This run uses the IHP SG13G2 PDK with a modified .lib file. The gates' delay, capacitance and power values were changed, so the results differ from those of the original IHP SG13G2. The other PDK files (.lef, .gds, wire RC) are unchanged.

<file path="config.mk">
export PLATFORM = ihp-sg13g2
export DESIGN_NAME = pwm_multi_gen_flat
export DESIGN_NICKNAME = d
export VERILOG_FILES = /design/src/rtl/pwm_multi_gen_if.sv /design/src/rtl/pwm_multi_gen.sv /design/src/flat_wrapper.sv
export SDC_FILE = /design/constraint.sdc
export NUM_CORES = 1
export LEC_CHECK = 0
export ABC_AREA = 1
export BUFFER_PORTS_ARGS = -buffer_cell sg13g2_buf_2
export CAP_MARGIN = 20
export CORE_ASPECT_RATIO = 0.5
export CORE_UTILIZATION = 60
export DETAILED_ROUTE_END_ITERATION = 6
export GPL_ROUTABILITY_DRIVEN = 0
export HOLD_SLACK_MARGIN = 0.02
export LIB_FILES = /design/modified/sg13g2_stdcell_typ_1p20V_25C.lib
export PLACE_DENSITY = 0.9
export SETUP_SLACK_MARGIN = 0.05
export SLEW_MARGIN = 20
export SYNTH_ARGS = -nofsm -noshare
export SYNTH_HDL_FRONTEND = slang
export SYNTH_SLANG_ARGS = --single-unit
</file>
<file path="constraint.sdc">
create_clock -name clk -period 3.3 [get_ports clk]
set_clock_uncertainty 0.15 [all_clocks]
set_input_delay 0 -clock clk [delete_from_list [all_inputs] [get_ports clk]]
set_output_delay 0 -clock clk [all_outputs]
set_load 0.005 [all_outputs]
</file>
<file path="src/rtl/pwm_multi_gen_if.sv">
// pwm_multi_gen_if: control inputs and PWM outputs of the multi-channel PWM generator
interface pwm_multi_gen_if #(
  parameter int WIDTH    = 8,
  parameter int CHANNELS = 4,
  parameter int PRESC_W  = 16
);
  localparam int CH_W = CHANNELS > 1 ? $clog2(CHANNELS) : 1;
  logic                ena;
  logic [PRESC_W-1:0]  presc_i;
  logic [WIDTH-1:0]    period_i;
  logic                mode_i;
  logic [CHANNELS-1:0] pol_i;
  logic                duty_wr_i;
  logic [CH_W-1:0]     duty_ch_i;
  logic [WIDTH-1:0]    duty_i;
  logic [CHANNELS-1:0] pwm_o;
  logic                cycle_o;
  modport master (output ena, presc_i, period_i, mode_i, pol_i, duty_wr_i, duty_ch_i, duty_i,
                  input pwm_o, cycle_o);
  modport slave (input ena, presc_i, period_i, mode_i, pol_i, duty_wr_i, duty_ch_i, duty_i,
                 output pwm_o, cycle_o);
endinterface

</file>
<file path="src/rtl/pwm_multi_gen.sv">
// pwm_multi_gen: shared prescaler/timebase with per-channel double-buffered duty comparators
module pwm_multi_gen #(
  parameter int WIDTH    = 8,
  parameter int CHANNELS = 4,
  parameter int PRESC_W  = 16
) (
  input logic             clk,
  input logic             rst_n,
  pwm_multi_gen_if.slave  bus
);
  logic [PRESC_W-1:0]  presc_q, presc_d;
  logic [WIDTH-1:0]    cnt_q, cnt_d, cnt_nxt;
  logic [WIDTH-1:0]    per_s_q, per_s_d, per_a_q, per_a_d;
  logic                down_q, down_d, mode_s_q, mode_s_d, mode_a_q, mode_a_d;
  logic [WIDTH-1:0]    duty_s_q [CHANNELS];
  logic [WIDTH-1:0]    duty_s_d [CHANNELS];
  logic [WIDTH-1:0]    duty_a_q [CHANNELS];
  logic [WIDTH-1:0]    duty_a_d [CHANNELS];
  logic [CHANNELS-1:0] pwm_q, pwm_d;
  logic                cycle_q, cycle_d, tick, bnd;

  always_comb begin
    tick     = bus.ena && presc_q == bus.presc_i;
    presc_d  = !bus.ena ? presc_q : tick ? '0 : PRESC_W'(presc_q + 1);
    // centre mode climbs to P, then descends; reaching 0 again closes the period
    cnt_nxt  = !mode_a_q ? (cnt_q == per_a_q ? '0 : WIDTH'(cnt_q + 1))
             : (!down_q && cnt_q < per_a_q) ? WIDTH'(cnt_q + 1)
             : cnt_q == '0 ? '0 : WIDTH'(cnt_q - 1);
    bnd      = tick && cnt_nxt == '0;
    cnt_d    = tick ? cnt_nxt : cnt_q;
    down_d   = bnd ? 1'b0
             : (tick && mode_a_q && cnt_q >= per_a_q && cnt_q != '0) ? 1'b1 : down_q;
    per_s_d  = bus.period_i;
    mode_s_d = bus.mode_i;
    per_a_d  = bnd ? per_s_q : per_a_q;
    mode_a_d = bnd ? mode_s_q : mode_a_q;
    cycle_d  = bnd;
    duty_s_d = duty_s_q;
    duty_a_d = duty_a_q;
    pwm_d    = pwm_q;
    for (int i = 0; i < CHANNELS; i++) begin
      duty_s_d[i] = (bus.duty_wr_i && 32'(bus.duty_ch_i) == i) ? bus.duty_i : duty_s_q[i];
      duty_a_d[i] = bnd ? duty_s_q[i] : duty_a_q[i];
      pwm_d[i]    = bus.ena ? (cnt_q < duty_a_q[i]) ^ bus.pol_i[i] : pwm_q[i];
    end
  end

  always_ff @(posedge clk) begin
    if (!rst_n) begin
      presc_q  <= '0;
      cnt_q    <= '0;
      down_q   <= 1'b0;
      per_s_q  <= '1;
      per_a_q  <= '1;
      mode_s_q <= 1'b0;
      mode_a_q <= 1'b0;
      duty_s_q <= '{default: '0};
      duty_a_q <= '{default: '0};
      pwm_q    <= '0;
      cycle_q  <= 1'b0;
    end else begin
      presc_q  <= presc_d;
      cnt_q    <= cnt_d;
      down_q   <= down_d;
      per_s_q  <= per_s_d;
      per_a_q  <= per_a_d;
      mode_s_q <= mode_s_d;
      mode_a_q <= mode_a_d;
      duty_s_q <= duty_s_d;
      duty_a_q <= duty_a_d;
      pwm_q    <= pwm_d;
      cycle_q  <= cycle_d;
    end
  end

  assign bus.pwm_o   = pwm_q;
  assign bus.cycle_o = cycle_q;
endmodule

</file>
<file path="src/flat_wrapper.sv">
// flat-port wrapper written by rule: the top's interface ports become plain ports
module pwm_multi_gen_flat 
#(
  parameter int WIDTH    = 8,
  parameter int CHANNELS = 4,
  parameter int PRESC_W  = 16
)
  (clk, rst_n, bus_ena, bus_presc_i, bus_period_i, bus_mode_i, bus_pol_i, bus_duty_wr_i, bus_duty_ch_i, bus_duty_i, bus_pwm_o, bus_cycle_o);
  pwm_multi_gen_if #(.WIDTH(WIDTH), .CHANNELS(CHANNELS), .PRESC_W(PRESC_W)) bus_i ();
  input logic clk;
  input logic rst_n;
  input wire logic [$bits(bus_i.ena)-1:0] bus_ena;
  input wire logic [$bits(bus_i.presc_i)-1:0] bus_presc_i;
  input wire logic [$bits(bus_i.period_i)-1:0] bus_period_i;
  input wire logic [$bits(bus_i.mode_i)-1:0] bus_mode_i;
  input wire logic [$bits(bus_i.pol_i)-1:0] bus_pol_i;
  input wire logic [$bits(bus_i.duty_wr_i)-1:0] bus_duty_wr_i;
  input wire logic [$bits(bus_i.duty_ch_i)-1:0] bus_duty_ch_i;
  input wire logic [$bits(bus_i.duty_i)-1:0] bus_duty_i;
  output wire logic [$bits(bus_i.pwm_o)-1:0] bus_pwm_o;
  output wire logic [$bits(bus_i.cycle_o)-1:0] bus_cycle_o;
  assign bus_i.ena = bus_ena;
  assign bus_i.presc_i = bus_presc_i;
  assign bus_i.period_i = bus_period_i;
  assign bus_i.mode_i = bus_mode_i;
  assign bus_i.pol_i = bus_pol_i;
  assign bus_i.duty_wr_i = bus_duty_wr_i;
  assign bus_i.duty_ch_i = bus_duty_ch_i;
  assign bus_i.duty_i = bus_duty_i;
  assign bus_pwm_o = bus_i.pwm_o;
  assign bus_cycle_o = bus_i.cycle_o;
  pwm_multi_gen #(.WIDTH(WIDTH), .CHANNELS(CHANNELS), .PRESC_W(PRESC_W)) u_core (.clk(clk), .rst_n(rst_n), .bus(bus_i));
endmodule
</file>
<file path="ihp-sg13g2_excerpts/config.mk">
# Excerpt of ihp-sg13g2/config.mk
# A value set with ?= is a default, which the design's own settings replace.
export DONT_USE_CELLS += \
sg13g2_lgcp_1 \
sg13g2_sighold \
sg13g2_slgcp_1 \
sg13g2_dfrbp_2
export IO_PLACER_V ?= Metal2
export IO_PLACER_H ?= Metal3
export MIN_ROUTING_LAYER    ?= Metal2
export MAX_ROUTING_LAYER    ?= Metal5
</file>
<file path="ihp-sg13g2_excerpts/tech.lef">
# Excerpt of ihp-sg13g2/lef/sg13g2_tech.lef
LAYER Metal2
  TYPE ROUTING ;
  DIRECTION VERTICAL ;
  PITCH 0.48 ;
  WIDTH 0.20 ;
END Metal2
LAYER Metal3
  TYPE ROUTING ;
  DIRECTION HORIZONTAL ;
  PITCH 0.42 ;
  WIDTH 0.20 ;
END Metal3
LAYER Metal4
  TYPE ROUTING ;
  DIRECTION VERTICAL ;
  PITCH 0.48 ;
  WIDTH 0.20 ;
END Metal4
LAYER Metal5
  TYPE ROUTING ;
  DIRECTION HORIZONTAL ;
  PITCH 0.42 ;
  WIDTH 0.20 ;
END Metal5
# Excerpt of ihp-sg13g2/lef/sg13g2_stdcell.lef
SITE CoreSite
  CLASS CORE ;
  SIZE 0.48 BY 3.78 ;
END CoreSite
</file>
<file path="ihp-sg13g2_excerpts/setRC.tcl">
# Excerpt of ihp-sg13g2/setRC.tcl
# kohm/um and pF/um, for estimates until the routed wires are extracted.
set_layer_rc -layer Metal2 -resistance 2.53519E-03 -capacitance 1.69121E-04
set_layer_rc -layer Metal3 -resistance 1.54329E-03 -capacitance 1.82832E-04
set_layer_rc -layer Metal4 -resistance 6.31424E-04 -capacitance 1.66454E-04
set_layer_rc -layer Metal5 -resistance 6.84051E-04 -capacitance 8.57431E-05
set_wire_rc -signal -resistance 2.07259E-03 -capacitance 1.73072E-04
set_wire_rc -clock -resistance 2.48603E-03 -capacitance 1.44812E-04
</file>
<file path="ihp-sg13g2_excerpts/modified/cells.lib">
/* Modified .lib (not the original IHP SG13G2 values) */
/* An excerpt, not the whole library; the values are the modified ones that the flow read. It holds,
   for a selection of cell families, the type with the most instances after synthesis (run 1). It
   also covers part of the worst setup path after synthesis (run 1). Delay tables are given for some
   arcs of that path, cut to the rows and columns near its slews and loads. The other tables are
   samples, cut to their first index points. Everything else is left out. */
/* /design/modified/sg13g2_stdcell_typ_1p20V_25C.lib (modified) */
library (sg13g2_stdcell_typ_1p20V_25C) {
  delay_model : table_lookup;
  capacitive_load_unit (1,pf);
  leakage_power_unit : "1pW";
  time_unit : "1ns";
  voltage_unit : "1V";
  nom_voltage : 1.2;
  power_lut_template (POWER_7x7ds1) {
    variable_1 : input_transition_time;
    variable_2 : total_output_net_capacitance;
  }
  lu_table_template (TIMING_DELAY_7x7ds1) {
    variable_1 : input_net_transition;
    variable_2 : total_output_net_capacitance;
  }
  power_lut_template (passive_POWER_7x1ds1) {
    variable_1 : input_transition_time;
  }
  cell (sg13g2_a21oi_1) {
    area : 9.072;
    cell_leakage_power : 59.528;
    pin (Y) {
      direction : "output";
      function : "!((A1*A2)+B1)";
      max_capacitance : 0.3;
      timing () {
        related_pin : "A1";
        timing_sense : negative_unate;
        timing_type : combinational;
        cell_rise (TIMING_DELAY_7x7ds1) {
          index_1 ("0.0186, 0.0966, 0.174");
          index_2 ("0.001, 0.0234, 0.039");
          values ( \
            "0.0548849, 0.209083, 0.314421", \
            "0.0849979, 0.24706, 0.352894", \
            "0.101482, 0.278989, 0.38617" \
          );
        }
      }
    }
    pin (A1) {
      direction : "input";
      capacitance : 0.00286322;
      rise_capacitance : 0.00283662;
      fall_capacitance : 0.00288982;
    }
    pin (A2) {
      direction : "input";
      capacitance : 0.00289702;
      rise_capacitance : 0.00294103;
      fall_capacitance : 0.002853;
    }
    pin (B1) {
      direction : "input";
      capacitance : 0.00273438;
      rise_capacitance : 0.00280136;
      fall_capacitance : 0.0026674;
    }
  }
  cell (sg13g2_and2_1) {
    area : 9.072;
    cell_leakage_power : 67.4289;
    pin (X) {
      direction : "output";
      function : "(A*B)";
      max_capacitance : 0.3;
      timing () {
        related_pin : "A";
        timing_sense : positive_unate;
        timing_type : combinational;
        cell_rise (TIMING_DELAY_7x7ds1) {
          index_1 ("0.0186, 0.0966, 0.174");
          index_2 ("0.001, 0.0234, 0.039");
          values ( \
            "0.0556899, 0.113469, 0.150179", \
            "0.0827292, 0.141326, 0.177972", \
            "0.100473, 0.159764, 0.1966" \
          );
        }
      }
    }
    pin (A) {
      direction : "input";
      capacitance : 0.00294937;
      rise_capacitance : 0.00295147;
      fall_capacitance : 0.00294726;
    }
    pin (B) {
      direction : "input";
      capacitance : 0.0029419;
      rise_capacitance : 0.00300382;
      fall_capacitance : 0.00287998;
    }
  }
  cell (sg13g2_buf_1) {
    area : 7.2576;
    cell_leakage_power : 84.9441;
    pin (X) {
      direction : "output";
      function : "A";
      max_capacitance : 0.3;
    }
    pin (A) {
      direction : "input";
      capacitance : 0.00294241;
      rise_capacitance : 0.00298055;
      fall_capacitance : 0.00290427;
    }
  }
  cell (sg13g2_buf_8) {
    area : 23.5872;
    pin (X) {
      direction : "output";
      function : "A";
      max_capacitance : 2.4;
      timing () {
        related_pin : "A";
        timing_sense : positive_unate;
        timing_type : combinational;
        cell_rise (TIMING_DELAY_7x7ds1) {
          index_1 ("0.0186, 0.0966, 0.174, 0.3294, 0.6408");
          index_2 ("0.001, 0.1872, 0.312");
          values ( \
            "0.0446963, 0.102969, 0.138062", \
            "0.0749428, 0.134156, 0.16913", \
            "0.0946208, 0.155405, 0.190304", \
            "0.123075, 0.18743, 0.222046", \
            "0.162307, 0.234306, 0.268361" \
          );
        }
      }
    }
    pin (A) {
      direction : "input";
      capacitance : 0.0111355;
      rise_capacitance : 0.0113215;
      fall_capacitance : 0.0109495;
    }
  }
  cell (sg13g2_dfrbpq_1) {
    area : 48.9888;
    cell_leakage_power : 214.417;
    pin (Q) {
      direction : "output";
      function : "IQ";
      max_capacitance : 0.3;
      timing () {
        related_pin : "CLK";
        timing_sense : non_unate;
        timing_type : rising_edge;
        cell_rise (TIMING_DELAY_7x7ds1) {
          index_1 ("0.0186, 0.0966, 0.174");
          index_2 ("0.001, 0.0234");
          values ( \
            "0.165691, 0.234849", \
            "0.205516, 0.275284", \
            "0.232725, 0.302365" \
          );
        }
      }
    }
    pin (CLK) {
      direction : "input";
      capacitance : 0.00249271;
      rise_capacitance : 0.00267242;
      fall_capacitance : 0.00228306;
      internal_power () {
        rise_power (passive_POWER_7x1ds1) {
          index_1 ("0.0186, 0.0966");
          values ( \
            "0.0144713, 0.0139653" \
          );
        }
      }
    }
    pin (D) {
      direction : "input";
      capacitance : 0.00127766;
      rise_capacitance : 0.00126858;
      fall_capacitance : 0.00128675;
    }
    pin (RESET_B) {
      direction : "input";
      capacitance : 0.00457799;
      rise_capacitance : 0.00458693;
      fall_capacitance : 0.00457054;
    }
    ff (IQ,IQN) {
      clear : "RESET_B'";
      clocked_on : "CLK";
      next_state : "D";
    }
  }
  cell (sg13g2_inv_1) {
    area : 5.4432;
    cell_leakage_power : 30.8716;
    pin (Y) {
      direction : "output";
      function : "!(A)";
      max_capacitance : 0.3;
      internal_power () {
        related_pin : "A";
        rise_power (POWER_7x7ds1) {
          index_1 ("0.0186, 0.0966, 0.174");
          index_2 ("0.001, 0.0234, 0.039");
          values ( \
            "0.00285454, 0.00367076, 0.00365953", \
            "0.00285369, 0.0032164, 0.00336052", \
            "0.00319863, 0.00311168, 0.00319874" \
          );
        }
      }
    }
    pin (A) {
      direction : "input";
      capacitance : 0.0030395;
      rise_capacitance : 0.00309435;
      fall_capacitance : 0.00298465;
    }
  }
  cell (sg13g2_inv_4) {
    area : 10.8864;
    pin (Y) {
      direction : "output";
      function : "!(A)";
      max_capacitance : 1.2;
      timing () {
        related_pin : "A";
        timing_sense : negative_unate;
        timing_type : combinational;
        cell_fall (TIMING_DELAY_7x7ds1) {
          index_1 ("0.0186, 0.0966, 0.174");
          index_2 ("0.001, 0.0936");
          values ( \
            "0.0174031, 0.0771623", \
            "0.0342189, 0.125914", \
            "0.0427293, 0.162241" \
          );
        }
      }
    }
    pin (A) {
      direction : "input";
      capacitance : 0.0118944;
      rise_capacitance : 0.0121076;
      fall_capacitance : 0.011681;
    }
  }
  cell (sg13g2_nand2_1) {
    area : 7.2576;
    cell_leakage_power : 30.8733;
    pin (Y) {
      direction : "output";
      function : "!(A*B)";
      max_capacitance : 0.3;
      timing () {
        related_pin : "A";
        timing_sense : negative_unate;
        timing_type : combinational;
        cell_rise (TIMING_DELAY_7x7ds1) {
          index_1 ("0.0186, 0.0966, 0.174");
          index_2 ("0.001, 0.0234, 0.039");
          values ( \
            "0.0231724, 0.0885975, 0.132698", \
            "0.0445797, 0.132103, 0.177777", \
            "0.0552629, 0.166574, 0.217703" \
          );
        }
      }
    }
    pin (A) {
      direction : "input";
      capacitance : 0.0040403;
      rise_capacitance : 0.0040987;
      fall_capacitance : 0.00398191;
    }
    pin (B) {
      direction : "input";
      capacitance : 0.00416937;
      rise_capacitance : 0.00433444;
      fall_capacitance : 0.00400428;
    }
  }
  cell (sg13g2_nor2_1) {
    area : 7.2576;
    cell_leakage_power : 33.1694;
    pin (Y) {
      direction : "output";
      function : "!(A+B)";
      max_capacitance : 0.3;
      internal_power () {
        related_pin : "B";
        rise_power (POWER_7x7ds1) {
          index_1 ("0.0186, 0.0966");
          index_2 ("0.001, 0.0234, 0.039");
          values ( \
            "0.0041223, 0.00489333, 0.00489796", \
            "0.00396835, 0.00442589, 0.00449144" \
          );
        }
      }
    }
    pin (A) {
      direction : "input";
      capacitance : 0.00416573;
      rise_capacitance : 0.00412669;
      fall_capacitance : 0.00420478;
    }
    pin (B) {
      direction : "input";
      capacitance : 0.00399911;
      rise_capacitance : 0.00410009;
      fall_capacitance : 0.00389812;
    }
  }
  cell (sg13g2_nor2b_2) {
    area : 12.7008;
    pin (Y) {
      direction : "output";
      function : "!(A+!B_N)";
      max_capacitance : 0.6;
      timing () {
        related_pin : "B_N";
        timing_sense : positive_unate;
        timing_type : combinational;
        cell_rise (TIMING_DELAY_7x7ds1) {
          index_1 ("0.0186, 0.0966");
          index_2 ("0.001, 0.0468, 0.078");
          values ( \
            "0.0675593, 0.184025, 0.261251", \
            "0.100262, 0.216829, 0.294301" \
          );
        }
      }
    }
    pin (A) {
      direction : "input";
      capacitance : 0.00777016;
      rise_capacitance : 0.00798433;
      fall_capacitance : 0.007556;
    }
    pin (B_N) {
      direction : "input";
      capacitance : 0.00367224;
      rise_capacitance : 0.00373328;
      fall_capacitance : 0.00361121;
    }
  }
  cell (sg13g2_o21ai_1) {
    area : 9.072;
    cell_leakage_power : 48.1232;
    pin (Y) {
      direction : "output";
      function : "!((A1+A2)*B1)";
      max_capacitance : 0.3;
      timing () {
        related_pin : "A1";
        timing_sense : negative_unate;
        timing_type : combinational;
        cell_rise (TIMING_DELAY_7x7ds1) {
          index_1 ("0.0186, 0.0966, 0.174");
          index_2 ("0.001, 0.0234");
          values ( \
            "0.0588205, 0.196792", \
            "0.0839065, 0.225308", \
            "0.100218, 0.249713" \
          );
        }
      }
    }
    pin (A1) {
      direction : "input";
      capacitance : 0.00397843;
      rise_capacitance : 0.00408773;
      fall_capacitance : 0.00386913;
    }
    pin (A2) {
      direction : "input";
      capacitance : 0.00394191;
      rise_capacitance : 0.0041625;
      fall_capacitance : 0.00372132;
    }
    pin (B1) {
      direction : "input";
      capacitance : 0.00378736;
      rise_capacitance : 0.00389355;
      fall_capacitance : 0.00368118;
    }
  }
  cell (sg13g2_or2_1) {
    area : 9.072;
    cell_leakage_power : 76.9797;
    pin (X) {
      direction : "output";
      function : "(A+B)";
      max_capacitance : 0.3;
      timing () {
        related_pin : "A";
        timing_sense : positive_unate;
        timing_type : combinational;
        cell_rise (TIMING_DELAY_7x7ds1) {
          index_1 ("0.0186, 0.0966, 0.174");
          index_2 ("0.001, 0.0234, 0.039");
          values ( \
            "0.040584, 0.0880855, 0.119357", \
            "0.0673419, 0.11522, 0.14653", \
            "0.0845978, 0.133102, 0.164382" \
          );
        }
      }
    }
    pin (A) {
      direction : "input";
      capacitance : 0.00286375;
      rise_capacitance : 0.00285279;
      fall_capacitance : 0.0028747;
    }
    pin (B) {
      direction : "input";
      capacitance : 0.00266466;
      rise_capacitance : 0.00272479;
      fall_capacitance : 0.00260451;
    }
  }
  cell (sg13g2_tiehi) {
    area : 7.2576;
    cell_leakage_power : 23.2264;
    pin (L_HI) {
      direction : "output";
      function : "1";
    }
  }
  cell (sg13g2_xnor2_1) {
    area : 14.5152;
    cell_leakage_power : 105.174;
    pin (Y) {
      direction : "output";
      function : "!(A^B)";
      max_capacitance : 0.3;
      timing () {
        related_pin : "A";
        timing_sense : non_unate;
        timing_type : combinational;
        cell_rise (TIMING_DELAY_7x7ds1) {
          index_1 ("0.0186, 0.0966");
          index_2 ("0.001, 0.0234");
          values ( \
            "0.0364454, 0.124898", \
            "0.0548983, 0.146451" \
          );
        }
      }
    }
    pin (A) {
      direction : "input";
      capacitance : 0.00685858;
      rise_capacitance : 0.00689908;
      fall_capacitance : 0.00681809;
    }
    pin (B) {
      direction : "input";
      capacitance : 0.00620774;
      rise_capacitance : 0.00623372;
      fall_capacitance : 0.00618175;
    }
  }
}
</file>
Results with the modified .lib:
### Word level (Yosys, flattened, before mapping)

Index checks and enable logic that the tools add are counted.

* register bits: 112
* input port bits: 43

* equal/unequal tests: 5
* multiplexer cells: 5
* $add $sub $neg: 3
* bitwise logic cells: 5
* reduce and logical (&&, ||, !) cells: 16
* magnitude comparators: 6

Operator list (number)
* 8-bit less-than comparator: 5
* 8-bit two-way mux: 4
* 16-bit by 1-bit adder with 16-bit output, second input constant: 1
* 16-bit equality test: 1
* 8-bit logical NOT: 2
* 16-bit two-way mux: 1
* 1-bit logical AND: 10
* 8-bit by 1-bit adder with 8-bit output, second input constant: 1
* 8-bit equality test: 1
* 8-bit >= comparator: 1
* 8-bit nonzero test: 1
* 8-bit by 1-bit subtractor with 8-bit output, second input constant: 1
* 2-bit equality test, second input constant: 2
* 1-bit XOR: 4
* 2-bit by 1-bit equality test with 1-bit output, second input constant: 1
* 2-bit logical NOT: 1
* 2-bit OR reduction: 1
* 1-bit logical NOT: 1
* 1-bit inverter: 1

### Logic depth before layout (Yosys ltp)

Gate-level depths: netlist (run 1).

* word-level depth: 7
* mapped depth: 20
* gate-level depth less buffers: 18

### Least setup slack after synthesis (run 1)

No wires, ideal clock.

* kind: register to register
* from: register u_core.cnt_q[6]
* to: register u_core.mode_a_q
* cell stages (with the launch flop): 20
* slack: 1.340 ns
* period minus slack after synthesis: 1.960 ns
* arrival: 1.687 ns
* path buffers: 4
* cell sequence: dfrbpq_1 buf_8 inv_4 nor2_2 nor2_2 nand2_1 nor2_2 nor2b_2 nor3_2 nor2b_2 buf_4 nand2_1 nor2b_2 nand3_1 buf_4 nor3_2 buf_8 nor2_2 nor2_1 nor2b_1

* longest elaborated chain between the ends: 6
* elaborated cells on any way between the ends: 12

Ends and longest elaborated chain
* start: declaration: RTL line pwm_multi_gen.sv:12 `logic [WIDTH-1:0] cnt_q, cnt_d, cnt_nxt;`
* start signal: assignment: RTL line pwm_multi_gen.sv:63 `cnt_q <= cnt_d;`
* 8-bit by 1-bit subtractor with 8-bit output, or another cell as far along: RTL line pwm_multi_gen.sv:28 `: cnt_q == '0 ? '0 : WIDTH'(cnt_q - 1);`
* 8-bit two-way mux / 1-bit logical AND (equally long branches): RTL line pwm_multi_gen.sv:28, pwm_multi_gen.sv:27
* 8-bit two-way mux: RTL line pwm_multi_gen.sv:27 `: (!down_q && cnt_q < per_a_q) ? WIDTH'(cnt_q + 1)`
* 8-bit two-way mux *: RTL line pwm_multi_gen.sv:26 `cnt_nxt = !mode_a_q ? (cnt_q == per_a_q ? '0 : WIDTH'(cnt_q + 1))`
* 8-bit logical NOT *: RTL line pwm_multi_gen.sv:29 `bnd = tick && cnt_nxt == '0;`
* 1-bit logical AND *: RTL line pwm_multi_gen.sv:29
* end signal: assignment: RTL line pwm_multi_gen.sv:68 `mode_a_q <= mode_a_d;`
* end: declaration: RTL line pwm_multi_gen.sv:14 `logic down_q, down_d, mode_s_q, mode_s_d, mode_a_q, mode_a_d;`

Every way passes the cells marked *; elsewhere a longest branch is shown, timed or not.
A chain may end at the register's enable or synchronous reset.

### Worst setup path in the final report (run 1)

* from: register u_core.cnt_q[6]
* to: register u_core.duty_a_q[2] (netlist bit)

* longest elaborated chain between the ends: 6
* elaborated cells on any way between the ends: 12

Ends and longest elaborated chain
* 8-bit by 1-bit subtractor with 8-bit output, or another cell as far along: RTL line pwm_multi_gen.sv:28
* 8-bit two-way mux / 1-bit logical AND (equally long branches): RTL line pwm_multi_gen.sv:28, pwm_multi_gen.sv:27
* 8-bit two-way mux: RTL line pwm_multi_gen.sv:27
* 8-bit two-way mux *: RTL line pwm_multi_gen.sv:26
* 8-bit logical NOT *: RTL line pwm_multi_gen.sv:29
* 1-bit logical AND *: RTL line pwm_multi_gen.sv:29
* end signal: assignment: RTL line pwm_multi_gen.sv:70 `duty_a_q <= duty_a_d;`
* end: declaration: RTL line pwm_multi_gen.sv:17 `logic [WIDTH-1:0] duty_a_q [CHANNELS];`

Marked as above.

### Cells and area after synthesis (run 1), for the excerpt's cell types

Cells by type
* nor2_1: number 130, total area 943.5 um^2
* dfrbpq_1: number 112, total area 5486.7 um^2
* inv_1: number 92, total area 500.8 um^2
* o21ai_1: number 51, total area 462.7 um^2
* a21oi_1: number 46, total area 417.3 um^2
* nand2_1: number 28, total area 203.2 um^2
* buf_1: number 26, total area 188.7 um^2
* nor2b_2: number 15, total area 190.5 um^2
* xnor2_1: number 13, total area 188.7 um^2
* buf_8: number 10, total area 235.9 um^2
* or2_1: number 4, total area 36.3 um^2
* inv_4: number 2, total area 21.8 um^2
* and2_1: number 2, total area 18.1 um^2
* tiehi: number 1, total area 7.3 um^2
* other types (22): number 275, total area 2813.5 um^2
* total: number 807, total area 11714.9 um^2

### Slew, load and delay along the worst setup path after synthesis (run 1)

No wires, ideal clock.

* kind: register to register
* clock arrival at the launching flip-flop: 0.0000 ns

Arc by arc
* dfrbpq_1: pins CLK->Q, transitions rise->rise, slew at the input 0.0000 ns, output load 0.0113 pF, cell delay 0.1880 ns
* buf_8: pins A->X, transitions rise->rise, slew at the input 0.0602 ns, output load 0.0443 pF, cell delay 0.0745 ns
* inv_4: pins A->Y, transitions rise->fall, slew at the input 0.0296 ns, output load 0.0311 pF, cell delay 0.0406 ns
* nor2_2: pins B->Y, transitions fall->rise, slew at the input 0.0335 ns, output load 0.0079 pF, cell delay 0.0488 ns
* nor2_2: pins B->Y, transitions rise->fall, slew at the input 0.0462 ns, output load 0.0097 pF, cell delay 0.0344 ns
* nand2_1: pins A->Y, transitions fall->rise, slew at the input 0.0268 ns, output load 0.0079 pF, cell delay 0.0462 ns
* nor2_2: pins B->Y, transitions rise->fall, slew at the input 0.0477 ns, output load 0.0108 pF, cell delay 0.0364 ns
* nor2b_2: pins B_N->Y, transitions fall->fall, slew at the input 0.0284 ns, output load 0.0113 pF, cell delay 0.0758 ns
* nor3_2: pins C->Y, transitions fall->rise, slew at the input 0.0305 ns, output load 0.0366 pF, cell delay 0.1819 ns
* nor2b_2: pins A->Y, transitions rise->fall, slew at the input 0.2242 ns, output load 0.0046 pF, cell delay 0.0541 ns
* buf_4: pins A->X, transitions fall->fall, slew at the input 0.0406 ns, output load 0.0388 pF, cell delay 0.0794 ns
* nand2_1: pins A->Y, transitions fall->rise, slew at the input 0.0355 ns, output load 0.0037 pF, cell delay 0.0364 ns
* nor2b_2: pins B_N->Y, transitions rise->rise, slew at the input 0.0322 ns, output load 0.0115 pF, cell delay 0.1000 ns
* nand3_1: pins C->Y, transitions rise->fall, slew at the input 0.0616 ns, output load 0.0046 pF, cell delay 0.0955 ns
* buf_4: pins A->X, transitions fall->fall, slew at the input 0.0704 ns, output load 0.0291 pF, cell delay 0.0856 ns
* nor3_2: pins B->Y, transitions fall->rise, slew at the input 0.0306 ns, output load 0.0535 pF, cell delay 0.2608 ns
* buf_8: pins A->X, transitions rise->rise, slew at the input 0.3115 ns, output load 0.0750 pF, cell delay 0.1452 ns
* nor2_2: pins B->Y, transitions rise->fall, slew at the input 0.0485 ns, output load 0.0039 pF, cell delay 0.0272 ns
* nor2_1: pins B->Y, transitions fall->rise, slew at the input 0.0306 ns, output load 0.0041 pF, cell delay 0.0495 ns
* nor2b_1: pins A->Y, transitions rise->fall, slew at the input 0.0469 ns, output load 0.0013 pF, cell delay 0.0261 ns

* arrival: 1.6866 ns
* required time: 3.0261 ns
* slack: 1.3395 ns

Results with the modified .lib:
==> results.sh, run 1 <==
export IMPL_fillers=754
export IMPL_hold_viol=0
export IMPL_finalNetCount=1069
export IMPL_power_density_nw_per_um2=298
export IMPL_grt_pass1_vias=5810
export IMPL_final_cell_mix="nor2_1, dfrbpq_1, tiehi"
export IMPL_status="complete, but fails checks"
export IMPL_routedWlPerCell_um=22.6
export IMPL_fin_crit_sh_pct=85.5
export IMPL_cts_root_buf="buf_8"
export IMPL_path_clk_slew_ps=20
export IMPL_antenna_found_initial=0
export IMPL_grt_max_degree=17
export IMPL_cts_sinks=112
export IMPL_crit_type="reg2reg"
export IMPL_taps=0
export IMPL_htreeDepth=4
export IMPL_grt_overflow_total=0
export IMPL_path_max_fanout=8
export IMPL_via_per_inst=5.79
export IMPL_holdWs_ps=41.2
export IMPL_coreArea_um2=18600
export IMPL_cap_viol_max_count=0
export IMPL_drt_iter0_drc=472
export IMPL_vias=5924
export IMPL_cts_resized=0
export IMPL_endpoint_kind="flip-flop"
export IMPL_crit_arrival_ps=2810
export IMPL_routed_wl_um=23200
export IMPL_drive_above_1_share_pct=13.2
export IMPL_placementRows=25
export IMPL_synth_seq_cells=112
export IMPL_syn_cell_area_um2=11700
export IMPL_cts_max_path_buffers=2
export IMPL_grt_util_all_layers_pct=10.1
export IMPL_worst_slew_pin_slew_ps=429
export IMPL_vdd_drop_max_mv=6.15
export IMPL_power_leakage_nw=175
export IMPL_utilization_pct=75.6
export IMPL_synth_yosys_seq_area_share_pct=46.8
export IMPL_violations="fanout limit"
export IMPL_die_y_um=134
export IMPL_holdCritPathClass="in2reg"
export IMPL_synthCells=807
export IMPL_wl_metal2_um=11700
export IMPL_drtPass1Iterations=5
export IMPL_drv_slew=0
export IMPL_setup_slack_ps=480
export IMPL_detailed_place_hpwl_um=17400
export IMPL_diodes=0
export IMPL_clkLatencyLatePin_ps=260
export IMPL_final_common_cell="nor2_1"
export IMPL_cts_tree="done"
export IMPL_timing_fmax_ghz=0.355
export IMPL_antenna_left=0
export IMPL_grt_pass1_wl_um=37000
export IMPL_synth_area_per_cell_um2=14.5
export IMPL_synth_warnings=1
export IMPL_synth_distinct_cells=36
export IMPL_pre_cts_slack_ps=588
export IMPL_period_minus_slack_ps=2820
export IMPL_metal3_length_um=10100
export IMPL_finalSetupViolations=0
export IMPL_startpoint_type="flip-flop"
export IMPL_cts_made_buffers=17
export IMPL_drv_fanout=1
export IMPL_fin_tns_setup_ps=0
export IMPL_fp_dieW_um=233
export IMPL_port_buffers=47
export IMPL_syn2layout_area_growth_pct=20.3
export IMPL_initial_core_util_pct=62.8
export IMPL_num_io_pins=48
export IMPL_slew_limit_headroom_pct=82.9
export IMPL_wl_metal4_um=1410
export IMPL_rsz0062_at_grt="false"
export IMPL_die_area_um2=31100
export IMPL_drc=0
export IMPL_cp_required_ps=3290
[routing by layer]
| layer | up-vias | track usage (%) | share of wire [%] |
|---|---|---|---|
| Metal4 | 6 | 0.101 | 6.1 |
| Metal2 | 2610 | 25.7 | 50 |
| Metal5 | - | 0 | 0.086 |
| Metal3 | 284 | 15.9 | 43 |
| Metal1 | 3024 | - | - |
[layout make-up]
| cell class | count | area, um2 | share of cell area [%] |
|---|---|---|---|
| sequential | 112 | 5490 | 38.9 |
| multi-input combinational | 555 | 5160 | 36.6 |
| timing repair buffer | 129 | 1300 | 9.23 |
| tie | 112 | 813 | 5.77 |
| clock buffer | 17 | 749 | 5.32 |
| inverter | 99 | 581 | 4.12 |
[final timing paths]
check,from,to,slack (ps),cells past startpoint
worst max-delay path,u_core.cnt_q[6],u_core.duty_a_q[2],480,19
worst min-delay path,bus_period_i[7],u_core.per_s_q[7],40,3
worst max register to register,u_core.cnt_q[6],u_core.duty_a_q[2],480,19
worst min register to register,u_core.per_s_q[3],u_core.per_a_q[3],150,2
[synthesized netlist by cell type (all sizes together)]
cell type    n  area [um2]
and3         1        12.7
inv         99         581
dfrbpq     112        5490
nand2       35         279
nand4       11         120
or3          1        12.7
a21oi       47         432
xor2         9         131
or2          4        36.3
o21ai       51         463
buf         40         477
nor2       163        1300
nand3       11        99.8
nor3        85         815
nand3b       1        12.7
and4         1        14.5
tiehi        1        7.26
nor2b       70         689
a22oi       18         195
xnor2       13         189
and2         2        18.1
nand2b      21         196
nor4         4        43.5
a221oi       7         102
[registers in the layout, summed over array words and instances, names as in the netlist]
register and count:
u_core.duty_a_q 32, u_core.bus.pwm_o 4, u_core.mode_s_q 1, u_core.presc_q 16, u_core.per_a_q 8, u_core.mode_a_q 1
u_core.bus.cycle_o 1, u_core.down_q 1, u_core.cnt_q 8, u_core.per_s_q 8, u_core.duty_s_q 32
[cell families (layout without fill, tap and decap cells)]
kind of cell | count (synthesis) | count (layout) | share of synthesized area, %
xor gates and xnor gates | 22 | 22 | 2.73
other | 1 | 112 | 0.0620
and+or+nand+nor | 410 | 410 | 31.2
AOI/OAI and AO/OA | 123 | 123 | 10.2
DFF | 112 | 112 | 46.8
buffers and inverters | 139 | 245 | 9.03
[report_power, final]
group          switching, mW  total, mW  internal, mW
combinational         0.0884      0.199         0.110
sequential           0.00783       2.44          2.43
clock                  0.398       1.57          1.17
[through the flow]
stage,instance area (um2),instances,power [mW]
final,14100,1024,4.20
after global routing,14100,1024,4.28
after CTS,14100,1024,4.20
after detailed placement,12900,977,2.61
after global placement,12900,977,2.60
after floorplan,12500,918,2.55
[what timing repair did]
item,CTS,global route
setup buffers,0,0
hold endpoints to repair,54,0
hold buffers,30,0
[worst max-delay path, stage by stage (launching register included)]
cell	delay, ps
dfrbpq_1	190
buf_1	180
inv_4	110
nor2_2	70
nor2_2	40
nand2_1	50
nor2_2	40
nor2b_2	80
nor3_2	220
nor2b_2	80
buf_1	130
nand2_1	60
nor2b_2	110
nand3_1	310
nor3_2	220
buf_1	210
buf_1	260
nor2_2	70
nor2_1	60
nor2b_1	30
(Power assumes the default switching activity.)
==> inputs of run 2 (changes only) <==
--- a/config.mk
+++ b/config.mk
@@ -9,12 +9,13 @@
 export BUFFER_PORTS_ARGS = -buffer_cell sg13g2_buf_2
 export CAP_MARGIN = 20
 export CORE_ASPECT_RATIO = 0.5
-export CORE_UTILIZATION = 60
+export CORE_UTILIZATION = 62
+export CTS_BUF_LIST = sg13g2_buf_4
 export DETAILED_ROUTE_END_ITERATION = 6
 export GPL_ROUTABILITY_DRIVEN = 0
 export HOLD_SLACK_MARGIN = 0.02
 export LIB_FILES = /design/modified/sg13g2_stdcell_typ_1p20V_25C.lib
-export PLACE_DENSITY = 0.9
+export PLACE_DENSITY = 0.92
 export SETUP_SLACK_MARGIN = 0.05
 export SLEW_MARGIN = 20
 export SYNTH_ARGS = -nofsm -noshare
==> constraint.sdc (replaced) <==
create_clock -name clk -period 2.8 [get_ports clk]
set_clock_uncertainty 0.15 [all_clocks]
set_input_delay 0 -clock clk [delete_from_list [all_inputs] [get_ports clk]]
set_output_delay 0 -clock clk [all_outputs]
set_load 0.005 [all_outputs]
Results with the modified .lib:
==> run 2 against run 1 <==
Net effect: the flow still finishes with violations (fanout limit); sequential power up 17%; critical path depth down 1; register-to-register slack worse by 150 ps; via count down 1.5%; largest cell class unchanged.
==> results.sh, run 2 (same netlist as run 1, synthesis figures left out) <==
export IMPL_antenna_left=0
export IMPL_holdWs_ps=54.5
export IMPL_die_y_um=132
export IMPL_detailed_place_hpwl_um=17500
export IMPL_grt_max_degree=17
export IMPL_finalNetCount=1069
export IMPL_grt_pass1_vias=5692
export IMPL_power_density_nw_per_um2=279
export IMPL_path_clk_slew_ps=40
export IMPL_drc=0
export IMPL_p_int_mw=3.34
export IMPL_fp_dieW_um=229
export IMPL_timing_fmax_ghz=0.405
export IMPL_hold_viol=0
export IMPL_cts_root_buf="buf_4"
export IMPL_status="complete, but fails checks"
export IMPL_slew_limit_headroom_pct=86.2
export IMPL_drv_fanout=1
export IMPL_cts_sinks=112
export IMPL_path_max_fanout=8
export IMPL_cts_resized=0
export IMPL_drv_slew=0
export IMPL_utilization_pct=74.1
export IMPL_p_clk_share_pct=18.2
export IMPL_clkLatencyLatePin_ps=260
export IMPL_htreeDepth=4
export IMPL_drive_above_1_share_pct=13.2
export IMPL_holdCritPathClass="in2reg"
export IMPL_cts_tree="done"
export IMPL_cts_made_buffers=17
export IMPL_cp_required_ps=2770
export IMPL_fin_crit_sh_pct=88.1
export IMPL_routedWlPerCell_um=22.1
export IMPL_metal4_usage_pct=0.405
export IMPL_power_leakage_nw=165
export IMPL_rsz0062_at_grt="false"
export IMPL_p_sw_mw=0.443
export IMPL_taps=0
export IMPL_die_area_um2=30300
export IMPL_startpoint_type="flip-flop"
export IMPL_use_metal2_pct=24.8
export IMPL_fillers=794
export IMPL_crit_arrival_ps=2440
export IMPL_worst_slew_pin_slew_ps=347
export IMPL_violations="fanout limit"
export IMPL_cts_max_path_buffers=2
export IMPL_antenna_found_initial=0
export IMPL_vdd_drop_max_mv=4.21
export IMPL_vias=5834
export IMPL_grt_pass1_wl_um=36100
export IMPL_period_minus_slack_ps=2470
export IMPL_via_per_inst=5.70
export IMPL_drtPass1Iterations=5
export IMPL_diodes=0
export IMPL_swShare_pct=11.7
export IMPL_fin_tns_setup_ps=0
export IMPL_port_buffers=47
export IMPL_grt_util_all_layers_pct=10.1
export IMPL_num_io_pins=48
export IMPL_p_comb_share_pct=6.1
export IMPL_finalSetupViolations=0
export IMPL_grt_overflow_total=0
export IMPL_busiest_layer="Metal2"
export IMPL_drt_iter0_drc=438
export IMPL_syn2layout_area_growth_pct=15.9
export IMPL_p_seq_share_pct=75.6
export IMPL_placementRows=25
export IMPL_endpoint_kind="flip-flop"
export IMPL_coreArea_um2=18300
export IMPL_final_cell_mix="nor2_1, dfrbpq_1, tiehi"
export IMPL_grt_use_metal3_pct=16.2
export IMPL_crit_type="reg2reg"
export IMPL_routed_wl_um=22700
export IMPL_largestRegisters="u_core.duty_a_q: 32 flops, u_core.duty_s_q: 32 flops, u_core.presc_q: 16 flops"
export IMPL_cap_viol_max_count=0
export IMPL_final_common_cell="nor2_1"
export IMPL_initial_core_util_pct=63.9
==> run 2: power groups by stage <==
stage	registers (mW)	logic, mW	clock network, mW
after floorplan	2.89	0.120	0
after global placement	2.89	0.177	0
after detailed placement	2.89	0.182	0
after CTS	2.86	0.223	0.692
after global routing	2.86	0.249	0.754
final	2.86	0.232	0.689
==> run 2: area by class of cell <==
cell class | count | area [um2] | area share (%)
flip-flops and latches | 112 | 5490 | 40.4
tie cells | 112 | 813 | 5.99
multi-input cells | 555 | 5160 | 38.0
inverters | 99 | 581 | 4.28
clock buffers | 17 | 247 | 1.82
repair buffers | 129 | 1290 | 9.47
==> run 2: critical path: stages (launching register included) <==
cell and delay [ps]:
dfrbpq_1 380, nor2b_1 80, nor2_1 90, nand2_1 90, nor2_2 90, nor2b_2 120
nor3_2 80, nor2b_2 150, buf_1 120, nor3_1 50, or2_1 110, nor2_1 90
nand2_1 100, nor3_2 80, buf_2 140, buf_1 230, nor2_1 70, nor2_1 80
nor2b_1 40
==> run 2: stage by stage <==
| step | setup slack, ps | std cells | cell area (um2) | power (mW) |
|---|---|---|---|---|
| after detailed placement | 385 | 978 | 12900 | 3.07 |
| after floorplan | 840 | 918 | 12500 | 3.01 |
| after CTS | 345 | 1023 | 13600 | 3.78 |
| after global placement | 479 | 978 | 12900 | 3.07 |
| final | 333 | 1024 | 13600 | 3.78 |
| after global routing | 98.0 | 1024 | 13600 | 3.86 |
==> run 2: timing repair <==
| item | CTS | global route |
|---|---|---|
| endpoints found under the setup margin | 0 | 0 |
| setup buffers | 0 | 0 |
| endpoints found under the hold margin | 69 | 1 |
| hold buffers | 28 | 1 |
==> run 2: path summary, 6_finish.rpt <==
kind | slack [ps] | cells after the start | end | from
max | 330 | 18 | u_core.duty_a_q[4] | u_core.cnt_q[5]
min | 50 | 3 | u_core.per_s_q[2] | bus_period_i[2]
max reg2reg | 330 | 18 | u_core.duty_a_q[4] | u_core.cnt_q[5]
min reg2reg | 150 | 2 | u_core.per_a_q[6] | u_core.per_s_q[6]
==> run 2: routing by layer <==
| metal | up-vias | wire [um] |
|---|---|---|
| Metal2 | 2582 | 11400 |
| Metal1 | 3020 | - |
| Metal5 | - | 8 |
| Metal4 | 2 | 1320 |
| Metal3 | 230 | 9920 |
==> inputs of run 3 (changes only) <==
--- a/config.mk
+++ b/config.mk
@@ -5,7 +5,6 @@
 export SDC_FILE = /design/constraint.sdc
 export NUM_CORES = 1
 export LEC_CHECK = 0
-export ABC_AREA = 1
 export BUFFER_PORTS_ARGS = -buffer_cell sg13g2_buf_2
 export CAP_MARGIN = 20
 export CORE_ASPECT_RATIO = 0.5
Results with the modified .lib:
==> run 3 against run 2 <==
Net effect: the run still ends with fanout limit unresolved; sequential share of layout area is 0.32 points lower; highest routed layer unchanged; first-iteration DRC count is 21% higher; fmax is 1.5% lower; flip-flop and latch count stayed put.
==> results.sh, run 3 <==
export IMPL_path_max_fanout=8
export IMPL_power_leakage_nw=165
export IMPL_startpoint_type="flip-flop"
export IMPL_synth_top_area_share_pct=47.2
export IMPL_min_from="bus_period_i[1]"
export IMPL_p_clk_share_pct=18.5
export IMPL_drc=0
export IMPL_synth_distinct_cells=32
export IMPL_antenna_left=0
export IMPL_critPathBufInv=4
export IMPL_holdWs_ps=60.7
export IMPL_finalNetCount=981
export IMPL_utilization_pct=74.9
export IMPL_setup_slack_ps=295
export IMPL_power_mw=3.77
export IMPL_cts_tree="done"
export IMPL_grt_util_all_layers_pct=10.6
export IMPL_placed_area_um2=12800
export IMPL_whs_endpoint="u_core.per_s_q[1]"
export IMPL_crit_type="reg2reg"
export IMPL_num_io_pins=48
export IMPL_rsz0062_at_grt="false"
export IMPL_syn_cell_area_um2=11600
export IMPL_p_seq_share_pct=75.6
export IMPL_cts_root_buf="buf_4"
export IMPL_p_sw_mw=0.441
export IMPL_die_area_um2=30200
export IMPL_grt_pass1_wl_um=37000
export IMPL_p_comb_share_pct=5.9
export IMPL_instances_no_fill=936
export IMPL_swShare_pct=11.7
export IMPL_syn2layout_area_growth_pct=17.6
export IMPL_pre_cts_slack_ps=266
export IMPL_violations="fanout limit"
export IMPL_power_density_nw_per_um2=275
export IMPL_diodes=0
export IMPL_synth_area_per_cell_um2=16.3
export IMPL_taps=0
export IMPL_fin_tns_setup_ps=0
export IMPL_grt_max_degree=17
export IMPL_grt_pass1_vias=5517
export IMPL_placementRows=25
export IMPL_endpoint_kind="flip-flop"
export IMPL_synth_warnings=1
export IMPL_cts_sinks=112
export IMPL_wl_metal4_um=1950
export IMPL_min_delay_path_depth=3
export IMPL_drt_iter0_drc=530
export IMPL_routedWlPerCell_um=25.4
export IMPL_slew_limit_headroom_pct=77.9
export IMPL_netlist_top_cell_by_area="dfrbpq_1"
export IMPL_antenna_found_initial=0
export IMPL_cp_slowest_cell="o21ai_1"
export IMPL_coreArea_um2=18300
export IMPL_cts_made_buffers=17
export IMPL_cap_viol_max_count=0
export IMPL_largestRegisters="u_core.duty_a_q: 32 flops, u_core.duty_s_q: 32 flops, u_core.presc_q: 16 flops"
export IMPL_period_minus_slack_ps=2500
export IMPL_crit_chain="buf_1 > or4_1 > nor2_2 > nand2b_2 > o21ai_1 > nor2_2 > buf_1 > a221oi_1 > nand3_1 > nor4_2 > buf_2 > buf_2 > mux2_1"
export IMPL_metal3_length_um=9000
export IMPL_fp_dieW_um=229
export IMPL_vdd_drop_max_mv=3.15
export IMPL_clkLatencyLatePin_ps=250
export IMPL_path_clk_slew_ps=40
export IMPL_synth_yosys_seq_area_share_pct=47.2
export IMPL_drtPass1Iterations=5
export IMPL_design_area_um2=13700
export IMPL_holdCritPathClass="in2reg"
export IMPL_grt_overflow_total=0
export IMPL_fin_crit_sh_pct=89.5
export IMPL_synth_most_common_cell="dfrbpq_1"
export IMPL_worst_slew_pin_slew_ps=554
export IMPL_crit_family="simple AND/OR/NAND/NOR gates"
export IMPL_initial_core_util_pct=63.6
export IMPL_port_buffers=47
export IMPL_via_per_inst=6.11
export IMPL_fillers=764
export IMPL_r2r_end="u_core.duty_a_q[19]"
export IMPL_synth_seq_cells=112
export IMPL_synth_area_leaders="dfrbpq_1, mux2_1, and2_1, nand2b_1, xnor2_1"
export IMPL_timing_fmax_ghz=0.399
export IMPL_reg2regPathDepth=13
export IMPL_hold_viol=0
export IMPL_status="complete, but fails checks"
export IMPL_wl_metal2_um=12800
export IMPL_finalSetupViolations=0
export IMPL_regToRegStartpoint="u_core.cnt_q[1]"
export IMPL_htreeDepth=4
export IMPL_r2r_slack_ps=300
export IMPL_synth_ff_type="dfrbpq_1"
export IMPL_routed_wl_um=23800
export IMPL_synthCells=715
export IMPL_die_y_um=132
export IMPL_p_int_mw=3.33
export IMPL_vias=5715
export IMPL_detailed_place_hpwl_um=16200
export IMPL_drv_fanout=1
export IMPL_dp_cells=880
export IMPL_crit_arrival_ps=2480
export IMPL_drive_above_1_share_pct=7.69
export IMPL_drv_slew=0
export IMPL_cts_max_path_buffers=2
export IMPL_ys_top_cells_by_count="dfrbpq_1, and2_1, nand2b_1"
export IMPL_slowest_delay_ps=230
export IMPL_cp_required_ps=2770
export IMPL_final_cell_mix="dfrbpq_1, tiehi, and2_1"
run 3: worst register-to-register path, delay by kind of cell (launching register included):
kind,cells,stage delay [ps]
mux,1,170
simple gates,6,840
flops,1,210
compound gates,2,430
buf+inv,4,570
run 3: cell families (layout without fill, tap and decap cells):
logic type      after synthesis  after routing  synth area share [%]
compound gates               97             97                  8.20
simple gates                327            327                  24.9
other cells                   1            112                0.0624
mux                          59             59                  9.20
xor+xnor                     43             43                  5.37
flops                       112            112                  47.2
buf+inv                      76            186                  5.10
run 3: repair_timing:
item                                    4_1_cts  5_1_grt
hold buffers                                 34        2
endpoints found under the setup margin        0       16
resized for setup                             0        0
hold endpoints to repair                     66        2
setup buffers                                 0        3
run 3: how the worst max path moves through the flow:
| stage | from | cells after the start | slack, ps | endpoint |
|---|---|---|---|---|
| after global routing | u_core.cnt_q[1] | 13 | 130 | u_core.duty_a_q[31] |
| after global placement | u_core.cnt_q[2] | 11 | 370 | u_core.duty_a_q[15] |
| after detailed placement | u_core.cnt_q[2] | 11 | 270 | u_core.duty_a_q[17] |
| after floorplan | u_core.cnt_q[0] | 11 | 610 | u_core.per_a_q[0] |
| after CTS | u_core.cnt_q[2] | 11 | 230 | u_core.duty_a_q[17] |
| final | u_core.cnt_q[1] | 13 | 300 | u_core.duty_a_q[19] |
run 3: layout make-up:
type / count / area [um2] / share of cell area (%)
Multi-Input combinational cell: 526 / 5550 / 40.5
Sequential cell: 112 / 5490 / 40.1
Timing Repair Buffer: 139 / 1430 / 10.4
Tie cell: 112 / 813 / 5.94
Clock buffer: 17 / 247 / 1.80
Inverter: 30 / 163 / 1.19
run 3: power groups by stage:
stage          logic [mW]  clock network, mW  registers [mW]
3_3_place_gp        0.162                  0            2.88
5_1_grt             0.238              0.764            2.85
2_1_floorplan       0.108                  0            2.88
4_1_cts             0.209              0.697            2.85
6_report            0.223              0.696            2.85
3_5_place_dp        0.165                  0            2.88
run 3: metal layers:
metal   global-route usage (%)  part of all wire (%)
Metal5                       0                  0.25
Metal4                   0.422                   8.2
Metal3                    14.7                    38
Metal2                    28.7                    54
